## config.mk

```make
export PLATFORM = asap7
export DESIGN_NAME = ringosc_entropy_sampler
export DESIGN_NICKNAME = d
export VERILOG_FILES = /design/src/rtl/ringosc_entropy_sampler_pkg.sv /design/src/rtl/von_neumann_debias.sv /design/src/rtl/ringosc_entropy_sampler.sv
export SDC_FILE = /design/constraint.sdc
export NUM_CORES = 1
export LEC_CHECK = 0
export BUFFER_PORTS_ARGS = -buffer_cell BUFx2_ASAP7_75t_R
export CAP_MARGIN = 20
export CORE_ASPECT_RATIO = 0.7
export CORE_MARGIN = 1
export CORE_UTILIZATION = 55
export CORNER = TC
export DETAILED_ROUTE_END_ITERATION = 8
export PLACE_DENSITY = 0.87
export SETUP_SLACK_MARGIN = 30.0
export SLEW_MARGIN = 40
export SYNTH_ARGS = -nofsm -noshare
export SYNTH_HDL_FRONTEND = slang
export SYNTH_SLANG_ARGS = --single-unit
```

## constraint.sdc

```tcl
# times in ps, capacitances in fF
create_clock -name clk -period 810 [get_ports clk]
set_input_delay 162 -clock clk [delete_from_list [all_inputs] [get_ports clk]]
set_output_delay 162 -clock clk [all_outputs]
set_load 3 [all_outputs]
```

## src/rtl/ringosc_entropy_sampler_pkg.sv

```systemverilog
// Shared types for the ring-oscillator entropy path.
package ringosc_entropy_sampler_pkg;

  typedef enum logic {
    VN_FIRST  = 1'b0,
    VN_SECOND = 1'b1
  } vn_state_e;

endpackage

```

## src/rtl/von_neumann_debias.sv

```systemverilog
// Von Neumann debiaser: emits the first bit of every unequal pair of strobed input bits.
module von_neumann_debias
  import ringosc_entropy_sampler_pkg::*;
(
  input  logic clk,
  input  logic rst,
  input  logic clear,
  input  logic in_bit,
  input  logic in_strobe,
  output logic out_bit,
  output logic out_strobe
);

  vn_state_e state_q;
  vn_state_e state_d;
  logic      b0_q;
  logic      b0_d;

  always_ff @(posedge clk) begin
    if (rst) begin
      state_q <= VN_FIRST;
      b0_q    <= 1'b0;
    end else begin
      state_q <= state_d;
      b0_q    <= b0_d;
    end
  end

  // The strobe leaves combinationally so a finished pair reaches the packer on the same edge.
  always_comb begin
    state_d    = state_q;
    b0_d       = b0_q;
    out_bit    = b0_q;
    out_strobe = 1'b0;
    if (clear) begin
      state_d = VN_FIRST;
      b0_d    = 1'b0;
    end else if (in_strobe) begin
      case (state_q)
        VN_FIRST: begin
          b0_d    = in_bit;
          state_d = VN_SECOND;
        end
        VN_SECOND: begin
          out_strobe = (in_bit != b0_q);
          state_d    = VN_FIRST;
        end
        default: state_d = VN_FIRST;
      endcase
    end
  end

endmodule

```

## src/rtl/ringosc_entropy_sampler.sv

```systemverilog
// Synchronizes a ring oscillator, XOR-decimates it, debiases the raw bits and
// packs them into words on a valid/ready stream.
module ringosc_entropy_sampler
  import ringosc_entropy_sampler_pkg::*;
#(
  parameter int unsigned SAMPLE_CYCLES = 16,
  parameter int unsigned WORD_WIDTH    = 8
) (
  input  logic                  clk,
  input  logic                  rst,
  input  logic                  osc_in,
  input  logic                  enable,
  output logic [WORD_WIDTH-1:0] out_data,
  output logic                  out_valid,
  input  logic                  out_ready,
  output logic                  overflow,
  input  logic                  overflow_clr
);

  localparam int unsigned CNT_W = (SAMPLE_CYCLES > 1) ? $clog2(SAMPLE_CYCLES) : 1;
  localparam int unsigned BIT_W = (WORD_WIDTH > 1) ? $clog2(WORD_WIDTH) : 1;
  localparam logic [CNT_W-1:0] CNT_LAST = CNT_W'(SAMPLE_CYCLES - 1);
  localparam logic [BIT_W-1:0] BIT_LAST = BIT_W'(WORD_WIDTH - 1);

  (* keep *) logic sync_s1;
  (* keep *) logic sync_s2;

  logic [CNT_W-1:0]      cnt_q;
  logic                  acc_q;
  logic                  raw_strobe_c;
  logic                  raw_bit_c;
  logic                  deb_bit;
  logic                  deb_strobe;
  logic [WORD_WIDTH-1:0] shreg_q;
  logic [BIT_W-1:0]      bitcnt_q;
  logic                  held_q;
  logic                  xfer_c;
  logic                  load_c;
  logic                  drop_c;
  logic                  accept_c;
  logic                  word_done_c;

  // osc_in fans out only into this two-flop synchronizer.
  always_ff @(posedge clk) begin
    if (rst) begin
      sync_s1 <= 1'b0;
      sync_s2 <= 1'b0;
    end else begin
      sync_s1 <= osc_in;
      sync_s2 <= sync_s1;
    end
  end

  assign raw_strobe_c = enable && (cnt_q == CNT_LAST);
  assign raw_bit_c    = acc_q ^ sync_s2;

  // XOR decimation window; disabling restarts the window.
  always_ff @(posedge clk) begin
    if (rst) begin
      cnt_q <= '0;
      acc_q <= 1'b0;
    end else if (!enable || raw_strobe_c) begin
      cnt_q <= '0;
      acc_q <= 1'b0;
    end else begin
      cnt_q <= cnt_q + CNT_W'(1);
      acc_q <= acc_q ^ sync_s2;
    end
  end

  von_neumann_debias u_debias (
    .clk       (clk),
    .rst       (rst),
    .clear     (!enable),
    .in_bit    (raw_bit_c),
    .in_strobe (raw_strobe_c),
    .out_bit   (deb_bit),
    .out_strobe(deb_strobe)
  );

  // A completed word waits in shreg (held_q) until the output register is free.
  assign xfer_c      = out_valid && out_ready;
  assign load_c      = held_q && (!out_valid || xfer_c);
  assign drop_c      = deb_strobe && held_q && !load_c;
  assign accept_c    = deb_strobe && !drop_c;
  assign word_done_c = accept_c && (bitcnt_q == BIT_LAST);

  always_ff @(posedge clk) begin
    if (rst) begin
      shreg_q   <= '0;
      bitcnt_q  <= '0;
      held_q    <= 1'b0;
      out_data  <= '0;
      out_valid <= 1'b0;
      overflow  <= 1'b0;
    end else begin
      if (accept_c) begin
        shreg_q  <= WORD_WIDTH'({shreg_q, deb_bit});
        bitcnt_q <= word_done_c ? '0 : bitcnt_q + BIT_W'(1);
      end
      held_q <= word_done_c || (held_q && !load_c);
      if (load_c) begin
        out_data  <= shreg_q;
        out_valid <= 1'b1;
      end else if (xfer_c) begin
        out_valid <= 1'b0;
      end
      if (drop_c) begin
        overflow <= 1'b1;
      end else if (overflow_clr) begin
        overflow <= 1'b0;
      end
    end
  end

endmodule

```

==> impl.org, run 1 <==
** Finish
- Final instance count without filler cells :: 176
- Layout-stage area growth over the synthesis result :: 12.7%
- Counting the fill cells in the layout gives 155.
- The final layout contains 148 nets.
- In the final layout, the share of cells above drive strength 1 is 0.352.
- The number of antenna diodes in the final layout is 0.
- Once layout is complete, the utilization of the core stands at 0.658.
- Leaving out fill and tap cells, the most frequent cells in the layout are DFFHQNx1, BUFx2, INVx1.
- Leading cell type in the layout, fill and taps excluded :: DFFHQNx1
- After routing the design area is 20.7 µm².

** Floorplan
- Row generation in the floorplan step produced 17 rows.
- Initial core utilization :: 0.584
- Num ports :: 16
- The die is 8.91 µm wide.
- Area of the die :: 60.9 µm²
- Measured along the y axis, the die boundary spans 6.84 µm.
- Core area :: 31.5 µm²

** Power
- Clock power frac :: 0.368
- Summed over all cells, the static leakage comes to 18.5 nW.
- The design draws 76.6 µW.
- In this run the power density over the cells is 3700 nW/µm².
- Power dissipated by switching net loads :: 16.6 µW
- Int Pwr :: 60.0 µW
- Of the total power, the share spent switching nets is 0.217.
- Combinational Power Share :: 0.038
- IR analysis of the VDD net gives a maximum drop of 867 µV.
- Sequential Power Share :: 0.595

** Placement
- Timing analysis after detailed placement gives a worst setup slack of 437 ps.
- The wire-length estimate of the detail-placed layout is 200 µm.
- Input and output buffers added on the ports amount to 15.
- In this run the cell area measured after placement is 20.0 µm².
- The congestion estimate from routability-driven global placement came to 0.504.
- Placed Instances :: 169

** Clocking
- Num Clock Sinks :: 31
- After clock tree synthesis, the flow added hold-fix buffers numbering 0.
- # H-tree levels :: 2
- Clock tree root buffer cell :: BUFx2
- The longest clock path from root to sink contains 2 buffers.
- TritonCTS created 5 clock buffers.
- The number of gates resized after CTS was 0.
- Post-CTS clock slew at the launch and capture registers of the worst setup and hold paths :: 28 ps
- Clock latency on the worst-skew pair :: 50 ps
- The number of setup buffers added after CTS is 0.
- TritonCTS built the clock tree.

** Critical path
- Largest stage delay on the critical path :: 71 ps
- Arr. time, crit path :: 367 ps
- Critical path launch point type :: input pin
- Crit path max-delay cell type :: OR4x1
- STA classifies the critical path endpoint as a flop.
- Data required time of the worst path :: 851 ps
- By startpoint and endpoint, the worst setup path is classified as input pin to flop.
- Along the worst path, the maximum fanout reaches 11.
- Sequence of cells on the critical path :: BUFx2 > NOR3x1 > OR4x1 > NOR2x1 > AOI211x1

** Timing
- Unrepaired setup endpoints after global routing :: no
- The final hold violation count is 0.
- Across the routed clock network, the largest skew measured is 4.30 ps.
- Final worst-path setup slack :: 484 ps
- For this run, the top clock speed supported by timing is 3.07 GHz.
- Measured against its own limit, the worst slew margin works out to 0.620.
- In the finished design, the share of the clock period the worst path needs comes to 0.403.
- For the finished layout, the period the worst path requires is 326 ps.
- Smallest hold slack :: 50.1 ps
- Setup Viol. Count Final :: 0
- After routing, the total negative slack on setup checks comes to 0 ps.
- For the pin with the worst max-slew slack, the measured transition is 122 ps.
- The count of pins over their slew limit was 0.

** Global route
- Overall global routing resource usage :: 0.0625
- In the global route stage, M4 resource usage came out at 0.0282.
- For this run, global-route usage on M3 was measured as 0.107.
- Global-route wire length before repair :: 450 µm
- M2 capacity usage during global routing :: 0.138
- Entering global routing, the biggest net connects 17 pins.
- Top Usage Layer GRT :: M2
- Via count of the first global-routing pass :: 999
- Global routing finished with a remaining overflow of 0.

** Drt
- Drt wl/cell :: 1.52 µm
- For this block, the via count after detailed routing is 1,141.
- Number of optimization iterations in the first detailed-route pass :: 4
- After the first detailed-routing iteration, the DRC count stood at 23.
- For this block, the routed nets add up to 267 µm of wire.
- For this run, design rule violations remaining after detail routing come to 0.
- After detailed routing, the number of vias per cell comes to 6.48.
- Post-route ant nets :: 0

** Worst hold path
- Type of the worst min-delay path :: flop to flop

** Status
- Run status :: finished, final reports clean

** Yosys
- After synthesis the cells add up to 18.4 µm².
- Synthesis produced 125 cells.
- After synthesis, the mean cell area works out to 0.147 µm².
- Warnings from Yosys :: 1
- Net Count, Synth :: 131

** Job
- Max-cap violations in this run came to 0.
[worst max-delay path: cells and delay by family]
kind                   cells  cell delay (ps)
buffers and inverters      1               20
AOI/OAI and AO/OA          1               34
and+or+nand+nor            3              148
[per-layer routing]
metal / vias up / wire length, µm
M2: 608 / 114
M5: 0 / 15
M1: 462 / -
M3: 54 / 117
M6: 0 / 0
M7: - / 0
M4: 17 / 20
[sequential cells by signal (all words and copies together) (netlist names), 3 cells and up]
name and count:
out_data 8, shreg_q 8, cnt_q 4, bitcnt_q 3
[layout make-up]
cell class	instances	area, µm²	share of cell area
clock buffers	7	0.685	0.0331
inverters	14	0.612	0.0296
well taps	34	0.991	0.0479
repair buffers	15	1.09	0.0528
flip-flops and latches	31	9.04	0.437
multi-input cells	75	8.28	0.400
[worst paths after layout]
| check | startpoint | slack [ps] | to | cells past startpoint |
|---|---|---|---|---|
| setup / recovery | out_ready | 484 | shreg_q[1] | 5 |
| hold / removal | sync_s1 | 50 | sync_s2 | 1 |
| setup reg to reg | cnt_q[0] | 497 | shreg_q[1] | 4 |
| hold reg to reg | sync_s1 | 50 | sync_s2 | 1 |
[power by group through the flow]
stage                     sequential [mW]  combinational [mW]  clock (mW)
after floorplan                    0.0475             0.00223           0
after global placement             0.0475             0.00279           0
after detailed placement           0.0475             0.00287           0
after CTS                          0.0456             0.00287      0.0284
after global routing               0.0456             0.00301      0.0300
final                              0.0456             0.00288      0.0282
Power figures use the tool's default switching activity.
==> inputs of run 2 (changes only) <==
--- a/config.mk
+++ b/config.mk
@@ -9,10 +9,10 @@
 export CAP_MARGIN = 20
 export CORE_ASPECT_RATIO = 0.7
 export CORE_MARGIN = 1
-export CORE_UTILIZATION = 55
+export CORE_UTILIZATION = 51
 export CORNER = TC
 export DETAILED_ROUTE_END_ITERATION = 8
-export PLACE_DENSITY = 0.87
+export PLACE_DENSITY = 0.85
 export SETUP_SLACK_MARGIN = 30.0
 export SLEW_MARGIN = 40
 export SYNTH_ARGS = -nofsm -noshare
==> constraint.sdc (replaced) <==
# times in ps, capacitances in fF
create_clock -name clk -period 281 [get_ports clk]
set_input_delay 56.2 -clock clk [delete_from_list [all_inputs] [get_ports clk]]
set_output_delay 56.2 -clock clk [all_outputs]
set_load 3 [all_outputs]
==> impl.org, run 2 (same netlist as run 1, synthesis figures left out) <==
** Status
- Run status :: finished, final reports clean

** Drt
- Post-route ant nets :: 0 (unchanged)
- Number of vias after detailed routing :: 1,167 (+2.3%)
- Wl on M2 :: 113 µm (-0.88%)
- The final wirelength came to 264 µm (-1.1%).
- M4 wire length :: 17 µm (-15%)
- Drt wl/cell :: 1.42 µm (-6.4%)
- The count of TritonRoute iterations in the first routing pass was 2 (-2).
- WL M3 :: 121 µm (+3.4%)
- The post-detailed-route via-to-cell ratio was 6.27 (-3.2%).
- 1st-iter DRT viols :: 30 (+30%)
- Drc violations :: 0 (unchanged)

** Floorplan
- The chip width was 9.17 µm (+3.0%).
- Placement Rows :: 18 (+1)
- The total I/O pin count came to 16 (unchanged).
- The core region area came to 34.6 µm² (+10%).
- Initial core utilization :: 0.530 (-0.0533)
- Area of the die :: 64.4 µm² (+5.8%)
- Y dimension of the die :: 7.02 µm (+2.7%)

** Finish
- The layout filler cell count is 184 (+19%).
- Final-stage net count :: 155 (+4.7%)
- The area taken by flip-flops and latches came to 9.04 µm² (unchanged).
- The area occupied by multi-input gates was 8.46 µm² (+2.1%).
- The library cell used most frequently in the layout, excluding fill and tap cells, is DFFHQNx1.
- The library cells used most frequently in the layout, excluding fill and tap cells, are DFFHQNx1, BUFx2, INVx1.
- Diode insertion count for antenna repair :: 0 (unchanged)
- The finished layout cell area was 21.5 µm² (+4.0%).
- The largest registers in the layout are out_data: 8 flops, shreg_q: 8 flops, cnt_q: 4 flops.
- The share of cells above drive strength 1 came to 0.393 (+0.0412).
- Layout-stage area growth over the synthesis result :: 17.2%

** Timing
- Actual slew at the worst max-slew pin :: 125 ps (+3.18 ps)
- The smallest clock period supported by the final layout is computed as 247 ps.
- Hold violation total from the final report :: 0 (unchanged)
- Setup repair after global routing could not meet its margin everywhere.
- The clock skew after layout is 4.43 ps (+0.134 ps).
- The final-report setup violation count was 0 (unchanged).
- The worst slew margin relative to its limit is 0.610 (-0.00995).
- Derived from the worst setup path, the maximum achievable clock frequency is 4.04 GHz.
- The count of pins over their slew limit came to 0 (unchanged).
- Of the available clock period, the critical path in the final layout requires 0.880.
- Total negative setup slack :: 0 ps (unchanged)

** Clocking
- The clock latency reported for the late side of the worst-skew pair was 51 ps (+2 ps).
- Number of CTS-inserted buffers :: 5 (unchanged)
- Number of buffers between clock root and the deepest sink :: 2 (unchanged)
- # H-tree levels :: 2 (unchanged)
- Post-CTS clock slew at the launch and capture registers of the worst setup and hold paths :: 28 ps (about the same)
- Clock tree root buffer cell :: BUFx2
- TritonCTS built the clock tree.
- The clock sink count is 31 (unchanged).
- The number of buffers added to fix hold violations after cts was 0 (unchanged).

** Power
- The total internal power was 175 µW (+190%).
- The proportion of total power due to net switching is 0.227 (+0.00974).
- Combinational Power Share :: 0.043 (+0.005)
- The part of the power in the clock network is 0.379 (+0.011).
- Pwr per Cell Area :: 10,500 nW/µm² (+180%)
- Maximum VDD drop :: 2680 µV (+210%)
- Power dissipated by switching net loads :: 51.3 µW (+210%)
- Pleak :: 19.8 nW (+7.0%)
- The sequential share of power came to 0.579 (-0.016).
- The post-route total power was 226 µW (+200%).

** Critical path
- Data required time of the worst path :: 321 ps (-530 ps)
- The critical path in this run is classified as flop to flop.
- The longest individual stage delay on the worst path was 65 ps (-6 ps).
- Arr. time, crit path :: 287 ps (-80 ps)
- Critical path launch point type :: flop
- The critical path goes through OR4x1 > BUFx3 > OR5x1 > OAI21x1 > AND3x1.
- The worst setup path is captured at a flop.
- The top fanout value on the critical path was 3 (-8).
- Crit path max-delay cell type :: DFFHQNx1

** Global route
- The overall global routing resource usage came to 0.0555 (-0.00699).
- The pin count of the biggest net entering global routing was 17 (unchanged).
- Total global routing overflow :: 0 (unchanged)
- The via count of the first global-routing pass was 1,066 (+6.7%).
- Global-route wire length before repair :: 459 µm (+2.0%)

** Worst hold path
- Type of the worst min-delay path :: input pin to flop

** Job
- Max cap viols :: 0 (unchanged)

** Placement
- Number of buffers added on ports :: 15 (unchanged)
- The detailed placer's ending HPWL came to 195 µm (-2.5%).
- Post-Place Cell Area :: 20.4 µm² (+2.0%)
- GP Congestion :: 0.491 (-2.5%)
==> run 2: per-stage QoR <==
step	instances	hold slack [ps]	util	worst slack [ps]
2_1_floorplan	125	48.9	-	14.7
3_3_place_gp	175	50.1	0.590	16.6
3_5_place_dp	175	51.0	0.590	11.9
4_1_cts	183	19.3	0.614	29.9
5_1_grt	186	16.6	0.622	28.0
6_report	186	20.7	0.622	33.6
==> run 2: cell type report <==
type	count	area share
Sequential cell	31	0.420
Tap cell	36	0.0487
Clock inverter	1	0.00339
Timing Repair Buffer	21	0.0752
Multi-Input combinational cell	76	0.393
Inverter	14	0.0284
Clock buffer	7	0.0318
==> run 2: what timing repair did <==
action,in CTS,in global routing
hold endpoints to repair,0,0
setup endpoints to repair,10,5
cloned,0,1
resized for setup,2,0
setup buffers,0,2
pin swaps,1,3
==> run 2: critical path, delay by kind of cell (launching register included) <==
family / cells / cell delay [ps]
compound gates: 1 / 16
simple gates: 3 / 131
buf+inv: 1 / 24
flops: 1 / 65
==> run 2: final timing paths <==
path	cells after the start	start	slack, ps	to
setup reg to reg	5	cnt_q[2]	34	bitcnt_q[2]
hold / removal	2	osc_in	21	sync_s1
setup / recovery	5	cnt_q[2]	34	bitcnt_q[2]
hold reg to reg	1	sync_s1	46	sync_s2
==> run 2: power groups by stage <==
stage | logic, mW | registers, mW | clock network [mW]
2_1_floorplan | 0.00641 | 0.137 | 0
3_3_place_gp | 0.00935 | 0.137 | 0
3_5_place_dp | 0.00946 | 0.137 | 0
4_1_cts | 0.00958 | 0.131 | 0.0867
5_1_grt | 0.0102 | 0.131 | 0.0914
6_report | 0.00967 | 0.131 | 0.0856
==> run 2: per-layer routing <==
metal	vias to the layer above	track usage	part of all wire
M1	480	-	-
M2	626	0.121	0.43
M3	47	0.0981	0.46
M4	14	0.0218	0.064
M5	0	0.0347	0.049
M6	0	0	0
M7	-	0	0
==> inputs of run 3 (changes only) <==
--- a/config.mk
+++ b/config.mk
@@ -7,12 +7,11 @@
 export LEC_CHECK = 0
 export BUFFER_PORTS_ARGS = -buffer_cell BUFx2_ASAP7_75t_R
 export CAP_MARGIN = 20
-export CORE_ASPECT_RATIO = 0.7
 export CORE_MARGIN = 1
-export CORE_UTILIZATION = 51
+export CORE_UTILIZATION = 55
 export CORNER = TC
 export DETAILED_ROUTE_END_ITERATION = 8
-export PLACE_DENSITY = 0.85
+export PLACE_DENSITY = 0.87
 export SETUP_SLACK_MARGIN = 30.0
 export SLEW_MARGIN = 40
 export SYNTH_ARGS = -nofsm -noshare
==> constraint.sdc (replaced) <==
# times in ps, capacitances in fF
create_clock -name clk -period 265 [get_ports clk]
set_input_delay 53 -clock clk [delete_from_list [all_inputs] [get_ports clk]]
set_output_delay 53 -clock clk [all_outputs]
set_load 3 [all_outputs]
==> impl.org, run 3 (same netlist as run 1, synthesis figures left out) <==
** Finish
- Layout-stage area growth over the synthesis result :: 19.9%
- Share of cells above drive strength 1 :: 0.409 (+0.0158)
- Utilization of the core after routing :: 0.679 (+0.0572)
- Diode insertion count for antenna repair :: 0 (unchanged)
- In the layout the commonest cells are DFFHQNx1, BUFx2, INVx1.
- The number of cells in the finished layout apart from fillers was 196 (+5.4%).
- Registers with the most flip-flops :: out_data: 8 flops, shreg_q: 8 flops, cnt_q: 4 flops
- The post-layout net count was 159 (+2.6%).
- The layout filler cell count is 167 (-9.2%).
- Leading cell type in the layout, fill and taps excluded :: DFFHQNx1
- Design area :: 22.0 µm² (+2.3%)

** Status
- Run status :: finished, final reports clean

** Timing
- Final critical path time including I/O delays and setup :: 239 ps (-8.22 ps)
- The final hold violation count is 0 (unchanged).
- Setup Viol. Count Final :: 0 (unchanged)
- The clock skew after layout is 4.36 ps (-0.0755 ps).
- The smallest setup slack after layout is 25.9 ps (-7.78 ps).
- Max-slew violation count :: 0 (unchanged)
- Unrepaired setup endpoints after global routing :: yes
- The maximum operating frequency was 4.18 GHz (+3.4%).
- Total negative setup slack :: 0 ps (unchanged)
- Final period util :: 0.902 (+0.0221)
- Smallest hold slack :: 16.8 ps (-3.89 ps)
- The worst slew margin relative to its limit is 0.605 (-0.00487).
- The slew at the pin with the worst max-slew slack is 126 ps (+1.56 ps).

** Worst hold path
- Worst Hold Depth :: 2 (unchanged)
- The min-delay analysis places its worst path in the category input pin to flop.
- Endpoint of the worst hold-timing path :: sync_s1
- The worst hold path begins at osc_in.

** Drt
- 1st-iter DRT viols :: 43 (+43%)
- The DRC violations left is 0 (unchanged).
- The remaining antenna violation count after routing was 0 (unchanged).
- Wl on M2 :: 106 µm (-6.2%)
- Number of vias after detailed routing :: 1,165 (-0.17%)
- The amount of wire on M4 after detailed routing was 23 µm (+35%).
- The length of routed M3 wiring came to 138 µm (+14%).
- Via/cell ratio :: 5.94 (-5.3%)
- Drt wl/cell :: 1.43 µm (+0.65%)
- The final wirelength is 280 µm (+6.1%).
- Number of optimization iterations in the first detailed-route pass :: 2 (unchanged)

** Critical path
- By startpoint and endpoint, the worst setup path is classified as flop to flop.
- Critical path launch point type :: flop
- The required time of the critical path is 301 ps (-19 ps).
- The worst register-to-register path begins at cnt_q[3].
- The worst reg-to-reg setup slack came to 26 ps (-8 ps).
- End of the worst register-to-register path :: shreg_q[0]
- The arrival time at the worst endpoint is 276 ps (-11 ps).
- The top fanout value on the critical path was 4 (+1).
- Count of cells along the worst register-to-register path :: 5 (unchanged)
- Crit path capture type :: flop

** Global route
- Maximum number of pins on one net before global-route repair :: 17 (unchanged)
- The via count of the first global-routing pass was 1,144 (+7.3%).
- Global-route wire length before repair :: 480 µm (+4.6%)
- The overall global routing resource usage is 0.0644 (+0.00887).
- The overflow left after global routing came to 0 (unchanged).

** Floorplan
- Core area :: 32.5 µm² (-6.3%)
- The chip width was 7.78 µm (-15%).
- The total I/O pin count came to 16 (unchanged).
- Area of the die :: 60.5 µm² (-6.0%)
- The effective utilization at floorplan was 0.566 (+0.0357).
- Placement Rows :: 21 (+3)
- Y dimension of the die :: 7.78 µm (+11%)

** Power
- The post-route total power was 240 µW (+6.2%).
- The leakage power figure was 20.8 nW (+4.7%).
- The highest ir drop seen on vdd came to 6900 µV (+160%).
- Pwr per Cell Area :: 10,900 nW/µm² (+3.8%)

** Clocking
- Clock tree root buffer cell :: BUFx2
- The number of buffers created by CTS was 5 (unchanged).
- TritonCTS built the clock tree.
- Number of buffers between clock root and the deepest sink :: 2 (unchanged)
- The clock sink count came to 31 (unchanged).
- The clock transition at the register clock pins on the worst setup and hold paths after CTS is 29 ps (about the same).
- The total number of H-tree levels is 2 (unchanged).
- Hold-fix buffer count after cts :: 0 (unchanged)
- Clock latency on the worst-skew pair :: 51 ps (about the same)

** Placement
- GP Congestion :: 0.467 (-4.9%)
- The detailed placer's ending HPWL came to 196 µm (+0.56%).
- Post-Place Cell Area :: 20.7 µm² (+1.3%)
- The worst setup slack after placement is 18.3 ps (+6.33 ps).
- The number of cells after detailed placement was 182 (+4.0%).
- The count of buffers from port buffering is 15 (unchanged).

** Job
- The number of max-capacitance violations reported is 0 (unchanged).
-- run 3: cell types whose count changed in the layout (fill, tap and decap cells not counted), sizes merged --
| cell | before | now |
|---|---|---|
| BUF | 28 | 33 |
| OR4 | 4 | 3 |
-- run 3: layout make-up --
type                            count  area (µm²)  share of cell area
Clock inverter                      1      0.0729             0.00331
Sequential cell                    31        9.04               0.410
Timing Repair Buffer               26        2.06              0.0933
Tap cell                           42        1.22              0.0556
Inverter                           14       0.612              0.0278
Multi-Input combinational cell     75        8.34               0.379
Clock buffer                        7       0.685              0.0311
-- run 3: power by group --
part / leakage, nW / switching, mW / internal (mW)
Combinational: 13.1 / 0.00632 / 0.00394
Clock: 0.861 / 0.0478 / 0.0432
Sequential: 6.80 / 0.000461 / 0.138
Total: 20.8 / 0.0546 / 0.185
-- run 3: critical path, cell delays in order (launching register included) --
cell and delay, ps:
DFFHQNx1 59, OR4x1 44, OR4x1 49, BUFx3 24, OR4x1 37, OAI21x1 11
-- run 3: worst max-delay path by stage --
stage	startpoint	endpoint	slack, ps	cells past startpoint
2_1_floorplan	cnt_q[0]	held_q	-1	5
3_3_place_gp	cnt_q[2]	shreg_q[4]	21	5
3_5_place_dp	cnt_q[2]	shreg_q[3]	18	5
4_1_cts	cnt_q[3]	shreg_q[3]	31	5
5_1_grt	cnt_q[3]	shreg_q[5]	22	5
6_report	cnt_q[3]	shreg_q[0]	26	5
-- run 3: per-layer routing --
metal / up-vias / track usage / share of wire
M6: 0 / 0 / 0
M2: 622 / 0.134 / 0.38
M4: 15 / 0.0287 / 0.082
M1: 485 / - / -
M3: 43 / 0.122 / 0.49
M5: 0 / 0.0334 / 0.039
M7: - / 0 / 0
-- run 3: what timing repair did --
action | 4_1_cts | 5_1_grt
hold endpoints to repair | 0 | 0
setup buffers | 5 | 1
gates resized for setup | 1 | 0
pin swaps | 2 | 9
endpoints found under the setup margin | 10 | 10
